## src/rtl/control_unit_pipelined.sv

```systemverilog
// control_unit_pipelined
//
// Registered RV32IM control unit. Decodes one instruction per cycle from the
// IF/ID register and latches the resulting control bundle into the ID/EX
// stage one cycle later. Multi-cycle M-extension ops hold decode with STALL
// for (latency - 1) cycles, during which bubbles are latched.
//
// Precedence at each clock edge, highest first: RESET, FLUSH, busy
// countdown, normal decode.
//
// Optional build macro:
//   ILLEGAL_TRAP_EN - adds output illegal_instr. It pulses for one cycle,
//                     aligned with the bundle, when a valid instruction is
//                     not in RV32IM. Without the macro such instructions
//                     become silent bubbles.
//
// Parameters:
//   MUL_LATENCY  EX cycles taken by MUL/MULH/MULHSU/MULHU (>= 1)
//   DIV_LATENCY  EX cycles taken by DIV/DIVU/REM/REMU (>= 1)
//   CNT_W        busy-counter width, 2^CNT_W > max(latency) - 1
//
// Ports:
//   CLK               rising-edge clock
//   RESET             synchronous active-low reset
//   INSTRUCTION       instruction word from IF/ID
//   INSTR_VALID       INSTRUCTION is valid this cycle
//   FLUSH             squash the instruction currently being decoded
//   STALL             upstream must hold INSTRUCTION/INSTR_VALID
//   VALID_OUT         registered bundle is a real instruction
//   alu_signal        ALU op
//   reg_file_write    register write enable
//   main_mem_write    {store, funct3[1:0]}
//   main_mem_read     {load, funct3}
//   branch_control    branch/jump type
//   immediate_select  immediate format
//   operand_1_select  1 = PC, 0 = rs1
//   operand_2_select  1 = immediate, 0 = rs2
//   reg_write_select  00 ALU, 01 memory, 10 PC+4
//   muldiv_busy       M-op in flight (same as STALL)
//   illegal_instr     (ILLEGAL_TRAP_EN only) unsupported instruction pulse

module control_unit_pipelined #(
  parameter int unsigned MUL_LATENCY = 2,
  parameter int unsigned DIV_LATENCY = 33,
  parameter int unsigned CNT_W       = 6
) (
  input  logic        CLK,
  input  logic        RESET,
  input  logic [31:0] INSTRUCTION,
  input  logic        INSTR_VALID,
  input  logic        FLUSH,
  output logic        STALL,
  output logic        VALID_OUT,
  output logic [4:0]  alu_signal,
  output logic        reg_file_write,
  output logic [2:0]  main_mem_write,
  output logic [3:0]  main_mem_read,
  output logic [3:0]  branch_control,
  output logic [3:0]  immediate_select,
  output logic        operand_1_select,
  output logic        operand_2_select,
  output logic [1:0]  reg_write_select,
  output logic        muldiv_busy
`ifdef ILLEGAL_TRAP_EN
  ,
  output logic        illegal_instr
`endif
);

  // RV32IM major opcodes
  localparam logic [6:0] OpLui    = 7'b0110111;
  localparam logic [6:0] OpAuipc  = 7'b0010111;
  localparam logic [6:0] OpJal    = 7'b1101111;
  localparam logic [6:0] OpJalr   = 7'b1100111;
  localparam logic [6:0] OpBranch = 7'b1100011;
  localparam logic [6:0] OpLoad   = 7'b0000011;
  localparam logic [6:0] OpStore  = 7'b0100011;
  localparam logic [6:0] OpImm    = 7'b0010011;
  localparam logic [6:0] OpReg    = 7'b0110011;

  localparam logic [6:0] F7Base = 7'b0000000;
  localparam logic [6:0] F7Alt  = 7'b0100000;
  localparam logic [6:0] F7Mul  = 7'b0000001;

  // Immediate format codes
  localparam logic [3:0] ImmR     = 4'd0;
  localparam logic [3:0] ImmI     = 4'd1;
  localparam logic [3:0] ImmS     = 4'd2;
  localparam logic [3:0] ImmB     = 4'd3;
  localparam logic [3:0] ImmU     = 4'd4;
  localparam logic [3:0] ImmJ     = 4'd5;
  localparam logic [3:0] ImmShift = 4'd6;

  // Counter load values: the op stalls for (latency - 1) cycles
  localparam logic [CNT_W-1:0] MulCnt   = CNT_W'(MUL_LATENCY - 1);
  localparam logic [CNT_W-1:0] DivCnt   = CNT_W'(DIV_LATENCY - 1);
  localparam logic [CNT_W-1:0] CntOne   = CNT_W'(1);
  localparam bit               MulMulti = (MUL_LATENCY > 1);
  localparam bit               DivMulti = (DIV_LATENCY > 1);

  typedef enum logic [0:0] {StIdle, StBusy} state_e;

  typedef struct packed {
    logic       valid;
    logic [4:0] alu_signal;
    logic       reg_file_write;
    logic [2:0] main_mem_write;
    logic [3:0] main_mem_read;
    logic [3:0] branch_control;
    logic [3:0] immediate_select;
    logic       operand_1_select;
    logic       operand_2_select;
    logic [1:0] reg_write_select;
  } ctrl_t;

  state_e           state_q, state_d;
  logic [CNT_W-1:0] cnt_q, cnt_d;
  ctrl_t            ctrl_q, ctrl_d;
  ctrl_t            dec;
  logic             legal;
  logic             is_m;

  logic [6:0] opcode;
  logic [2:0] funct3;
  logic [6:0] funct7;

  assign opcode = INSTRUCTION[6:0];
  assign funct3 = INSTRUCTION[14:12];
  assign funct7 = INSTRUCTION[31:25];

  // Register/immediate fields are consumed by the datapath, not here
  logic unused_fields;
  assign unused_fields = ^{INSTRUCTION[24:15], INSTRUCTION[11:7]};

  // Combinational decode; illegal encodings decode to an all-zero bubble
  always_comb begin
    dec   = '0;
    legal = 1'b0;
    is_m  = 1'b0;
    case (opcode)
      OpReg: begin
        if (funct7 == F7Base || funct7 == F7Alt || funct7 == F7Mul) begin
          legal              = 1'b1;
          is_m               = (funct7 == F7Mul);
          dec.alu_signal     = {INSTRUCTION[25], INSTRUCTION[30], funct3};
          dec.reg_file_write = 1'b1;
          dec.immediate_select = ImmR;
        end
      end
      OpImm: begin
        legal = 1'b1;
        // Only the right shifts carry a sub-op bit in instr[30]
        dec.alu_signal       = {1'b0, (funct3 == 3'b101) ? INSTRUCTION[30] : 1'b0, funct3};
        dec.immediate_select = (funct3 == 3'b001 || funct3 == 3'b101) ? ImmShift : ImmI;
        dec.operand_2_select = 1'b1;
        dec.reg_file_write   = 1'b1;
      end
      OpLui: begin
        legal                = 1'b1;
        dec.alu_signal       = 5'b11000;
        dec.immediate_select = ImmU;
        dec.operand_2_select = 1'b1;
        dec.reg_file_write   = 1'b1;
      end
      OpAuipc: begin
        legal                = 1'b1;
        dec.immediate_select = ImmU;
        dec.operand_1_select = 1'b1;
        dec.operand_2_select = 1'b1;
        dec.reg_file_write   = 1'b1;
      end
      OpJal: begin
        legal                = 1'b1;
        dec.immediate_select = ImmJ;
        dec.branch_control   = 4'b0001;
        dec.operand_1_select = 1'b1;
        dec.operand_2_select = 1'b1;
        dec.reg_file_write   = 1'b1;
        dec.reg_write_select = 2'b10;
      end
      OpJalr: begin
        legal                = 1'b1;
        dec.immediate_select = ImmI;
        dec.branch_control   = 4'b0010;
        dec.operand_2_select = 1'b1;
        dec.reg_file_write   = 1'b1;
        dec.reg_write_select = 2'b10;
      end
      OpBranch: begin
        legal                = 1'b1;
        dec.immediate_select = ImmB;
        dec.branch_control   = {1'b1, funct3};
        dec.operand_2_select = 1'b1;
      end
      OpLoad: begin
        legal                = 1'b1;
        dec.immediate_select = ImmI;
        dec.main_mem_read    = {1'b1, funct3};
        dec.operand_2_select = 1'b1;
        dec.reg_file_write   = 1'b1;
        dec.reg_write_select = 2'b01;
      end
      OpStore: begin
        legal                = 1'b1;
        dec.immediate_select = ImmS;
        dec.main_mem_write   = {1'b1, funct3[1:0]};
        dec.operand_2_select = 1'b1;
      end
      default: begin
        legal = 1'b0;
      end
    endcase
    dec.valid = legal;
  end

`ifdef ILLEGAL_TRAP_EN
  logic illegal_q, illegal_d;
`endif

  // Next-state: bubble unless an instruction is accepted in IDLE
  always_comb begin
    state_d = state_q;
    cnt_d   = cnt_q;
    ctrl_d  = '0;
`ifdef ILLEGAL_TRAP_EN
    illegal_d = 1'b0;
`endif
    if (FLUSH) begin
      // Squash decode and cancel any in-flight stall
      state_d = StIdle;
      cnt_d   = '0;
    end else if (state_q == StBusy) begin
      cnt_d = cnt_q - CntOne;
      if (cnt_q == CntOne) begin
        state_d = StIdle;
      end
    end else if (INSTR_VALID) begin
      ctrl_d = dec;
`ifdef ILLEGAL_TRAP_EN
      illegal_d = ~legal;
`endif
      if (legal && is_m) begin
        if (funct3[2] ? DivMulti : MulMulti) begin
          state_d = StBusy;
          cnt_d   = funct3[2] ? DivCnt : MulCnt;
        end
      end
    end
  end

  always_ff @(posedge CLK) begin
    if (!RESET) begin
      state_q <= StIdle;
      cnt_q   <= '0;
      ctrl_q  <= '0;
`ifdef ILLEGAL_TRAP_EN
      illegal_q <= 1'b0;
`endif
    end else begin
      state_q <= state_d;
      cnt_q   <= cnt_d;
      ctrl_q  <= ctrl_d;
`ifdef ILLEGAL_TRAP_EN
      illegal_q <= illegal_d;
`endif
    end
  end

`ifdef ILLEGAL_TRAP_EN
  assign illegal_instr = illegal_q;
`endif

  assign STALL            = (state_q == StBusy);
  assign muldiv_busy      = (state_q == StBusy);
  assign VALID_OUT        = ctrl_q.valid;
  assign alu_signal       = ctrl_q.alu_signal;
  assign reg_file_write   = ctrl_q.reg_file_write;
  assign main_mem_write   = ctrl_q.main_mem_write;
  assign main_mem_read    = ctrl_q.main_mem_read;
  assign branch_control   = ctrl_q.branch_control;
  assign immediate_select = ctrl_q.immediate_select;
  assign operand_1_select = ctrl_q.operand_1_select;
  assign operand_2_select = ctrl_q.operand_2_select;
  assign reg_write_select = ctrl_q.reg_write_select;

endmodule

```

## config.mk

```make
export PLATFORM = asap7
export DESIGN_NAME = control_unit_pipelined
export DESIGN_NICKNAME = d
export VERILOG_FILES = /design/src/rtl/control_unit_pipelined.sv
export SDC_FILE = /design/constraint.sdc
export NUM_CORES = 1
export LEC_CHECK = 0
export BUFFER_PORTS_ARGS = -buffer_cell BUFx4_ASAP7_75t_R
export CORE_ASPECT_RATIO = 1.5
export CORE_MARGIN = 1.5
export CORE_UTILIZATION = 38
export CORNER = BC
export DETAILED_ROUTE_END_ITERATION = 12
export PLACE_DENSITY_LB_ADDON = 0.15
export SYNTH_ARGS = -nofsm -noshare
export SYNTH_HDL_FRONTEND = slang
export SYNTH_SLANG_ARGS = --single-unit
```

## constraint.sdc

```tcl
# times in ps, capacitances in fF
create_clock -name CLK -period 171 [get_ports CLK]
set_input_delay 17.1 -clock CLK [delete_from_list [all_inputs] [get_ports CLK]]
set_output_delay 17.1 -clock CLK [all_outputs]
set_load 1 [all_outputs]
```

==> results.py, run 1 <==
metrics = {
    "status": {
        "status": "completed",
    },
    "global_route": {
        "grt_use_total": 0.0485,
        "grt_overflow": 0,
        "grtUsagem4": 0.0275,
        "grt_pass1_vias": 1511,
        "grt_pass1_wl_um": 672,
        "m3_usage": 0.106,
        "grt_busiest_layer": "M3",
        "grt_util_m2": 0.0859,
        "grt_max_degree": 11,
    },
    "layout": {
        "diodes": 0,
        "fin_area_sq_um": 28.2,
        "final_nets": 259,
        "area_delta_synth_final_pct": 37.9,
        "drive_above_1_share": 0.473,
    },
    "clock_network": {
        "htree_num_levels": 2,
        "clk_latency_ps": 37,
        "cts_tree": "done",
        "cts_resized": 0,
        "clk_pin_slew_ps": 24,
        "clock_sinks": 32,
        "cts_buffers": 5,
        "cts_buffer_depth": 2,
        "root_buffer": "BUFx2",
    },
    "timing": {
        "period_share": 0.910,
        "skew_ps": 3.30,
        "max_freq_mhz": 6430,
        "slew-limit-headroom": 0.875,
        "rsz0062_at_grt": "no",
        "tns_ps": 0,
        "worst_slew_pin_slew_ps": 39.9,
        "slew_viol_final": 0,
        "fin_crit_ps": 156,
        "setup_viol": 0,
        "finalHoldViolCount": 0,
    },
    "logic_synthesis": {
        "syn_area_per_cell_sq_um": 0.125,
        "synth_adder_area_share": 0,
        "synth_comb_area_leader": "simple AND/OR/NAND/NOR gates",
        "yosys.area_share.simple": 0.297,
        "synth.ff_latch_count": 32,
        "synth_compound_area_frac": 0.121,
        "synthCells": 163,
        "async_flop_share": 0,
        "syn_nets": 199,
        "ys_warn_count": 1,
        "synthXorXnorAreaFrac": 0.0157,
        "syn_area_sq_um": 20.4,
        "synth_ff_type": "DFFHQNx1",
        "yosysUniqueCellTypes": 28,
        "yosysSeqAreaShare": 0.456,
    },
    "floorplan": {
        "io_pins": 64,
        "die_h_um": 12.0,
        "die_x_um": 8.99,
        "num_rows": 32,
        "initial_core_util": 0.398,
        "die_area_sq_um": 108,
        "core-area_sq_um": 51.3,
    },
    "detailed_routing": {
        "drt_pass1_iterations": 2,
        "antenna_left": 0,
        "vias_per_cell": 5.16,
        "wl_um": 403,
        "routed-via-count": 1485,
        "routed-wl-m4_um": 40,
        "wl_m2_um": 137,
        "wl_per_cell_um": 1.40,
        "dr_wl_m3_um": 210,
        "drtIter0Drc": 16,
        "drc": 0,
    },
    "critical_path": {
        "start_kind": "register",
        "cp.arrival_ps": 188,
        "cp-end-kind": "register",
        "worstPathCellList": "INVx3 -> AND5x1 -> NAND2x1 -> XOR2x2 -> OA211x2",
        "path_buf_inv": 1,
        "required_ps": 203,
        "critPathSlowestCell": "DFFHQNx1",
        "slowest_delay_ps": 53,
        "crit_type": "reg -> reg",
        "crit_family": "flip-flops",
        "worstPathMaxFanout": 5,
    },
    "placed_design": {
        "gp_congestion": 0.501,
        "place_area_sq_um": 27.3,
        "io_buffers": 47,
        "hpwl_um": 346,
    },
    "pwr": {
        "p_per_area_nw_per_um2": 17400,
        "peakVddDrop_mv": 4.22,
        "p_leak_uw": 0.0189,
    },
    "job": {
        "drv_cap": 0,
    },
    "min_path": {
        "hp-class": "in -> reg",
    },
}
worst paths after layout:
check	startpoint	end	cells after the start	slack (ps)
worst max-delay path	STALL	cnt_q[5]	5	15
worst min-delay path	RESET	cnt_q[3]	3	5
worst min register to register	cnt_q[3]	cnt_q[3]	2	48
worst max register to register	STALL	cnt_q[5]	5	15
cells in the final DEF (no fill, tap or decap), types with 5 or more instances in the layout:
| cell | netlist | layout |
|---|---|---|
| OA211x2 | 5 | 5 |
| OR3x1 | 6 | 6 |
| OA21x2 | 5 | 5 |
| BUFx4 | 0 | 47 |
| BUFx2 | 3 | 8 |
| NAND2x1 | 5 | 5 |
| INVx1 | 37 | 37 |
| DFFHQNx1 | 32 | 32 |
| BUFx3 | 0 | 8 |
| AND2x2 | 22 | 22 |
| AND5x1 | 5 | 5 |
| AND3x1 | 13 | 13 |
power breakdown:
group          internal [uW]  switching [uW]  leakage [uW]
sequential               280          0.0914       0.00528
clock                   70.5            98.5      0.000440
combinational           21.5            19.9        0.0132
through the flow:
stage	hold slack [ps]	std cells	total power [uW]	utilization	worst slack, ps
after detailed placement	39.2	277	332	0.532	5.85
after floorplan	16.6	163	306	-	4.78
after CTS	4.64	288	493	0.549	15.6
after global placement	39.3	277	332	0.532	6.68
after global routing	3.95	288	506	0.549	10.9
final	4.79	288	491	0.549	15.4
cells by family after synthesis:
group | Yosys count
simple gates | 63
xor+xnor | 2
compound gates | 22
other cells | 1
flops | 32
buf+inv | 43
area by class of cell:
type / instances / area [sq um]
repair buffers: 58 / 5.72
clock buffers: 7 / 0.598
tie cells: 1 / 0.0437
clock inverters: 1 / 0.0729
inverters: 38 / 1.69
multi-input cells: 87 / 8.86
flip-flops and latches: 32 / 9.33
well taps: 64 / 1.87
fillers: 303 / 23.1
tightest hold or removal path, delay by kind of cell:
family,cells,cell delay (ps)
buffers and inverters,1,16
AND/OR/NAND/NOR,1,14
AO/OA/AOI/OAI,1,8
registers in the layout (all words and copies together), names as in the netlist:
signal,count
reg_file_write,1
immediate_select,3
main_mem_write,3
operand_2_select,1
reg_write_select,2
operand_1_select,1
branch_control,4
STALL,1
VALID_OUT,1
cnt_q,6
alu_signal,5
main_mem_read,4
synthesized netlist by cell type, types with 2 or more instances:
cell type / count / area (sq um)
AND3x1: 13 / 1.14
NOR2x1: 4 / 0.350
AO21x1: 4 / 0.350
OR3x1: 6 / 0.525
AND4x1: 4 / 0.408
BUFx6f: 2 / 0.292
AND2x2: 22 / 1.92
AND5x1: 5 / 0.583
NAND2x1: 5 / 0.437
INVx1: 37 / 1.62
BUFx2: 3 / 0.219
OA21x2: 5 / 0.510
OA211x2: 5 / 0.583
XOR2x2: 2 / 0.321
DFFHQNx1: 32 / 9.33
AOI21x1: 2 / 0.233
routing by layer:
metal | part of all wire | up-vias
M4 | 0.099 | 25
M7 | 0 | -
M5 | 0.035 | 0
M2 | 0.34 | 732
M1 | - | 645
M3 | 0.52 | 83
M6 | 0 | 0
repair_timing:
action | in CTS | in global routing
hold endpoints to repair | 5 | 0
setup buffers | 0 | 0
hold buffers | 3 | 0
Note: power is estimated with default switching activity, not from simulation.
==> run 2, diff against run 1 <==
--- a/config.mk
+++ b/config.mk
@@ -11,6 +11,7 @@
 export CORE_UTILIZATION = 38
 export CORNER = BC
 export DETAILED_ROUTE_END_ITERATION = 12
+export HOLD_SLACK_MARGIN = 15.0
 export PLACE_DENSITY_LB_ADDON = 0.15
 export SYNTH_ARGS = -nofsm -noshare
 export SYNTH_HDL_FRONTEND = slang
==> results.py, run 2 (synthesis results as in run 1) <==
metrics = {
    "critical_path": {
        "worstPathMaxFanout": 5,
        "crit_type": "reg -> reg",
        "required_ps": 203,
        "start_kind": "register",
        "r2r_setup_slack_ps": 16,
        "reg2reg_depth": 5,
        "cp-end-kind": "register",
        "cp.arrival_ps": 188,
        "critPathSlowestCell": "DFFHQNx1",
        "crit_start": "STALL",
        "r2r-end": "cnt_q[5]",
        "worstPathCellList": "INVx3 -> AND5x1 -> NAND2x1 -> XOR2x2 -> OA211x2",
        "slowest_delay_ps": 53,
        "r2r-start": "STALL",
        "endpoint": "cnt_q[5]",
    },
    "timing": {
        "worst_slew_pin_slew_ps": 39.9,
        "fin_crit_ps": 155,
        "max_freq_mhz": 6430,
        "timing.hold.ws_ps": 17.6,
        "rsz0062_at_grt": "no",
        "slew-limit-headroom": 0.875,
        "setup_viol": 0,
        "skew_ps": 3.29,
        "tns_ps": 0,
        "finalHoldViolCount": 0,
        "period_share": 0.909,
        "slew_viol_final": 0,
    },
    "status": {
        "status": "completed",
    },
    "layout": {
        "area_delta_synth_final_pct": 41.8,
        "regMostFlops": "cnt_q",
        "largest_reg_flops": 6,
        "layoutNonFillerInstCount": 299,
        "final_util": 0.565,
        "final_common_cell": "BUFx4",
        "drive_above_1_share": 0.498,
        "regArea_sq_um": 9.33,
        "final_nets": 270,
        "fill_cells": 298,
        "multi_input_area_sq_um": 8.86,
        "final_cell_mix": "BUFx4 (47), INVx1 (37), DFFHQNx1 (32)",
        "diodes": 0,
    },
    "global_route": {
        "grt_overflow": 0,
        "grt_max_degree": 11,
        "grt_pass1_wl_um": 693,
        "grt_use_total": 0.0500,
        "grt_pass1_vias": 1582,
    },
    "clock_network": {
        "clk_latency_ps": 37,
        "cts_buffers": 5,
        "cts_buffer_depth": 2,
        "root_buffer": "BUFx2",
        "clock_sinks": 32,
        "htree_num_levels": 2,
        "cts_tree": "done",
        "clk_pin_slew_ps": 24,
    },
    "placed_design": {
        "io_buffers": 47,
        "gp_congestion": 0.501,
        "hpwl_um": 346,
        "dp_cells": 277,
    },
    "pwr": {
        "p_per_area_nw_per_um2": 17100,
        "peakVddDrop_mv": 4.12,
        "total_power_uw": 496,
        "p_leak_uw": 0.0194,
    },
    "detailed_routing": {
        "vias_per_cell": 5.13,
        "drtIter0Drc": 12,
        "wl_um": 418,
        "wl_per_cell_um": 1.40,
        "antenna_left": 0,
        "drc": 0,
        "drt_pass1_iterations": 2,
        "routed-via-count": 1533,
    },
    "floorplan": {
        "core-area_sq_um": 51.3,
        "die_h_um": 12.0,
        "initial_core_util": 0.398,
        "num_rows": 32,
        "die_x_um": 8.99,
        "die_area_sq_um": 108,
        "io_pins": 64,
    },
    "job": {
        "drv_cap": 0,
    },
    "min_path": {
        "hp-class": "in -> reg",
    },
}
run 2: changes by cell type in the layout (fill, tap and decap cells not counted):
| cell | delta |
|---|---|
| BUFx2 | +11 |
run 2: where the power goes:
part	total, uW	switching, uW	internal [uW]
logic	46.6	21.4	25.3
registers	280	0.0915	280
clock network	169	98.6	70.5
run 2: stage by stage:
step / area [sq um] / setup WS, ps
after global routing: 29.0 / 11.0
final: 29.0 / 15.5
after detailed placement: 27.3 / 5.85
after floorplan: 20.4 / 4.78
after CTS: 29.0 / 15.6
after global placement: 27.3 / 6.68
run 2: layer usage:
layer / wire length (um) / share of wire / GRT usage / vias up
M1: - / - / - / 667
M2: 144 / 0.34 / 0.0862 / 763
M3: 223 / 0.53 / 0.112 / 78
M4: 35 / 0.084 / 0.0256 / 25
M5: 15 / 0.036 / 0.0159 / 0
M6: 0 / 0 / 0 / 0
M7: 0 / 0 / 0 / -
run 2: worst min path at each step:
stage	start	endpoint	cells past startpoint
final	INSTRUCTION[3]	branch_control[1]	4
after detailed placement	INSTRUCTION[14]	branch_control[2]	2
after CTS	INSTRUCTION[3]	branch_control[1]	4
after global placement	INSTRUCTION[14]	branch_control[2]	2
after floorplan	INSTRUCTION[14]	branch_control[2]	1
after global routing	INSTRUCTION[3]	branch_control[1]	4
run 2: cell type report:
type                    count  share of cell area
clock inverters             1             0.00252
flip-flops and latches     32               0.322
well taps                  64              0.0644
clock buffers               7              0.0206
multi-input cells          87               0.306
tie cells                   1             0.00151
repair buffers             69               0.225
inverters                  38              0.0584
run 2: worst max-delay path, delay by kind of cell (launching register included):
family          cells  cell delay (ps)
flops               1               53
simple gates        2               44
xor+xnor            1               25
compound gates      1               18
buf+inv             1                9
run 2: what timing repair did:
item                      4_1_cts  5_1_grt
hold endpoints to repair       22        0
setup buffers                   0        0
resized for setup               0        0
hold buffers                   14        0
==> run 3, diff against run 2 <==
--- a/config.mk
+++ b/config.mk
@@ -5,6 +5,7 @@
 export SDC_FILE = /design/constraint.sdc
 export NUM_CORES = 1
 export LEC_CHECK = 0
+export ABC_AREA = 1
 export BUFFER_PORTS_ARGS = -buffer_cell BUFx4_ASAP7_75t_R
 export CORE_ASPECT_RATIO = 1.5
 export CORE_MARGIN = 1.5
==> constraint.sdc (replaced) <==
# times in ps, capacitances in fF
create_clock -name CLK -period 165 [get_ports CLK]
set_input_delay 16.5 -clock CLK [delete_from_list [all_inputs] [get_ports CLK]]
set_output_delay 16.5 -clock CLK [all_outputs]
set_load 1 [all_outputs]
==> results.py, run 3 <==
metrics = {
    "timing": {
        "fin_crit_ps": 158,
        "setup_viol": 0,
        "slew-limit-headroom": 0.808,
        "period_share": 0.957,
        "worst_slew_pin_slew_ps": 61.5,
        "finalHoldViolCount": 0,
        "slew_viol_final": 0,
        "max_freq_mhz": 6330,
        "tns_ps": 0,
        "skew_ps": 2.41,
        "rsz0062_at_grt": "no",
    },
    "clock_network": {
        "cts_buffer_depth": 2,
        "clock_sinks": 32,
        "htree_num_levels": 2,
        "cts_tree": "done",
        "clk_latency_ps": 38,
        "clk_pin_slew_ps": 23,
        "cts_buffers": 5,
        "cts_resized": 0,
        "root_buffer": "BUFx2",
    },
    "critical_path": {
        "start_kind": "register",
        "required_ps": 149,
        "crit_family": "buffers and inverters",
        "path_buf_inv": 4,
        "cp-end-kind": "primary output",
        "crit_type": "reg -> out",
        "worstPathMaxFanout": 5,
        "critPathSlowestCell": "DFFHQNx1",
        "worstPathCellList": "BUFx6f -> INVx3 -> BUFx3 -> BUFx4",
        "cp.arrival_ps": 141,
        "slowest_delay_ps": 46,
    },
    "floorplan": {
        "initial_core_util": 0.392,
        "core-area_sq_um": 67.4,
        "die_area_sq_um": 130,
        "die_h_um": 13.2,
        "num_rows": 37,
        "die_x_um": 9.81,
        "io_pins": 64,
    },
    "pwr": {
        "sw_frac_of_total": 0.235,
        "p_leak_uw": 0.0230,
        "seqPwrFrac": 0.482,
        "p_per_area_nw_per_um2": 16900,
        "p_comb_frac": 0.121,
        "total_power_uw": 603,
        "pwr-share-clk": 0.398,
        "intPower_uw": 461,
        "p_sw_uw": 142,
        "peakVddDrop_mv": 4.76,
    },
    "global_route": {
        "grt_use_total": 0.0480,
        "grt_pass1_vias": 1823,
        "grt_pass1_wl_um": 795,
        "grt_overflow": 0,
        "grt_max_degree": 12,
    },
    "logic_synthesis": {
        "ys_warn_count": 1,
        "async_flop_share": 0,
        "yosysMostFrequentCell": "INVx1",
        "syn_nets": 244,
        "synth.largest_area_cell": "DFFHQNx1",
        "synth_ff_type": "DFFHQNx1",
        "synth_top_area_frac": 0.353,
        "synth.ff_latch_count": 32,
        "synthTopCellsByArea": "DFFHQNx1 (35%), INVx1 (7.1%), AOI21x1 (6.2%), NAND2x1 (5.6%), NOR2x1 (5.6%)",
        "yosysUniqueCellTypes": 30,
        "synthCells": 208,
        "yosysSeqAreaShare": 0.353,
        "yosys-top-cells-count": "INVx1 (43), DFFHQNx1 (32), NAND2x1 (17), NOR2x1 (17), AOI21x1 (14)",
        "syn_area_per_cell_sq_um": 0.127,
        "syn_area_sq_um": 26.4,
    },
    "detailed_routing": {
        "antenna_left": 0,
        "drt_pass1_iterations": 2,
        "drtIter0Drc": 10,
        "routed-via-count": 1762,
        "wl_um": 471,
        "vias_per_cell": 4.91,
        "wl_per_cell_um": 1.31,
        "drc": 0,
    },
    "layout": {
        "regArea_sq_um": 9.33,
        "final_util": 0.530,
        "multi_input_area_sq_um": 14.1,
        "largest_reg_flops": 6,
        "final_cell_mix": "BUFx4 (47), INVx1 (43), DFFHQNx1 (32)",
        "regMostFlops": "cnt_q",
        "drive_above_1_share": 0.446,
        "layoutNonFillerInstCount": 359,
        "fill_cells": 387,
        "final_common_cell": "BUFx4",
        "final_nets": 320,
        "diodes": 0,
        "area_delta_synth_final_pct": 35.3,
        "fin_area_sq_um": 35.7,
    },
    "placed_design": {
        "gp_congestion": 0.496,
        "io_buffers": 47,
        "dp_cells": 328,
        "hpwl_um": 405,
        "place_area_sq_um": 33.1,
    },
    "min_path": {
        "hp-class": "in -> reg",
    },
    "status": {
        "status": "completed",
    },
    "job": {
        "drv_cap": 0,
    },
}
[run 3: cell count changes after synthesis, sizes merged, moves of 6 or more]
cell / change
NOR3: +6
NOR2: +22
INV: +11
NAND2: +18
AOI21: +12
AND2: -8
[run 3: cell families (layout without fill, tap and decap cells)]
group	Yosys count	in the layout	share of synthesized area
compound gates	25	25	0.114
buf+inv	54	131	0.113
flops	32	32	0.353
other cells	1	1	0.00166
simple gates	96	96	0.418
[run 3: what timing repair did]
item,in CTS,in global routing
setup endpoints to repair,0,2
endpoints found under the hold margin,17,0
hold buffers,21,0
setup buffers,0,2
[run 3: power by group through the flow]
stage,clock network [uW],registers (uW),logic (uW)
finish,240,290,72.7
global route,251,291,76.2
CTS,243,290,73.5
detailed placement,0,303,63.1
global placement,0,303,63.0
floorplan,0,303,35.6
[run 3: worst paths after layout]
path / cells after the start / start / slack [ps] / endpoint
max: 4 / STALL / 7 / muldiv_busy
min: 4 / INSTR_VALID / 16 / cnt_q[5]
max reg2reg: 7 / STALL / 14 / cnt_q[5]
min reg2reg: 3 / cnt_q[5] / 50 / cnt_q[5]
[run 3: worst min-delay path: cells and delay by family]
family,cells,cell delay (ps)
buffers and inverters,2,30
AO/OA/AOI/OAI,1,8
AND/OR/NAND/NOR,1,13
[run 3: area by class of cell]
type,count,share of cell area
clock buffer,8,0.0265
inverter,49,0.0637
multi-input combinational,121,0.393
sequential,32,0.261
tap,74,0.0604
tie,1,0.00122
timing repair buffer,74,0.193
[run 3: through the flow]
stage               hold slack [ps]  setup WS, ps
floorplan                      13.3          14.3
global placement               36.6          8.82
detailed placement             36.5          7.51
CTS                            15.5          4.06
global route                   15.1         0.991
finish                         16.5          7.10
[run 3: per-layer routing]
layer,GRT usage,up-vias,routed length [um]
M6,0,0,0
M3,0.112,70,264
M7,0,-,0
M1,-,784,-
M5,0.0249,0,31
M4,0.0179,33,24
M2,0.0761,875,151
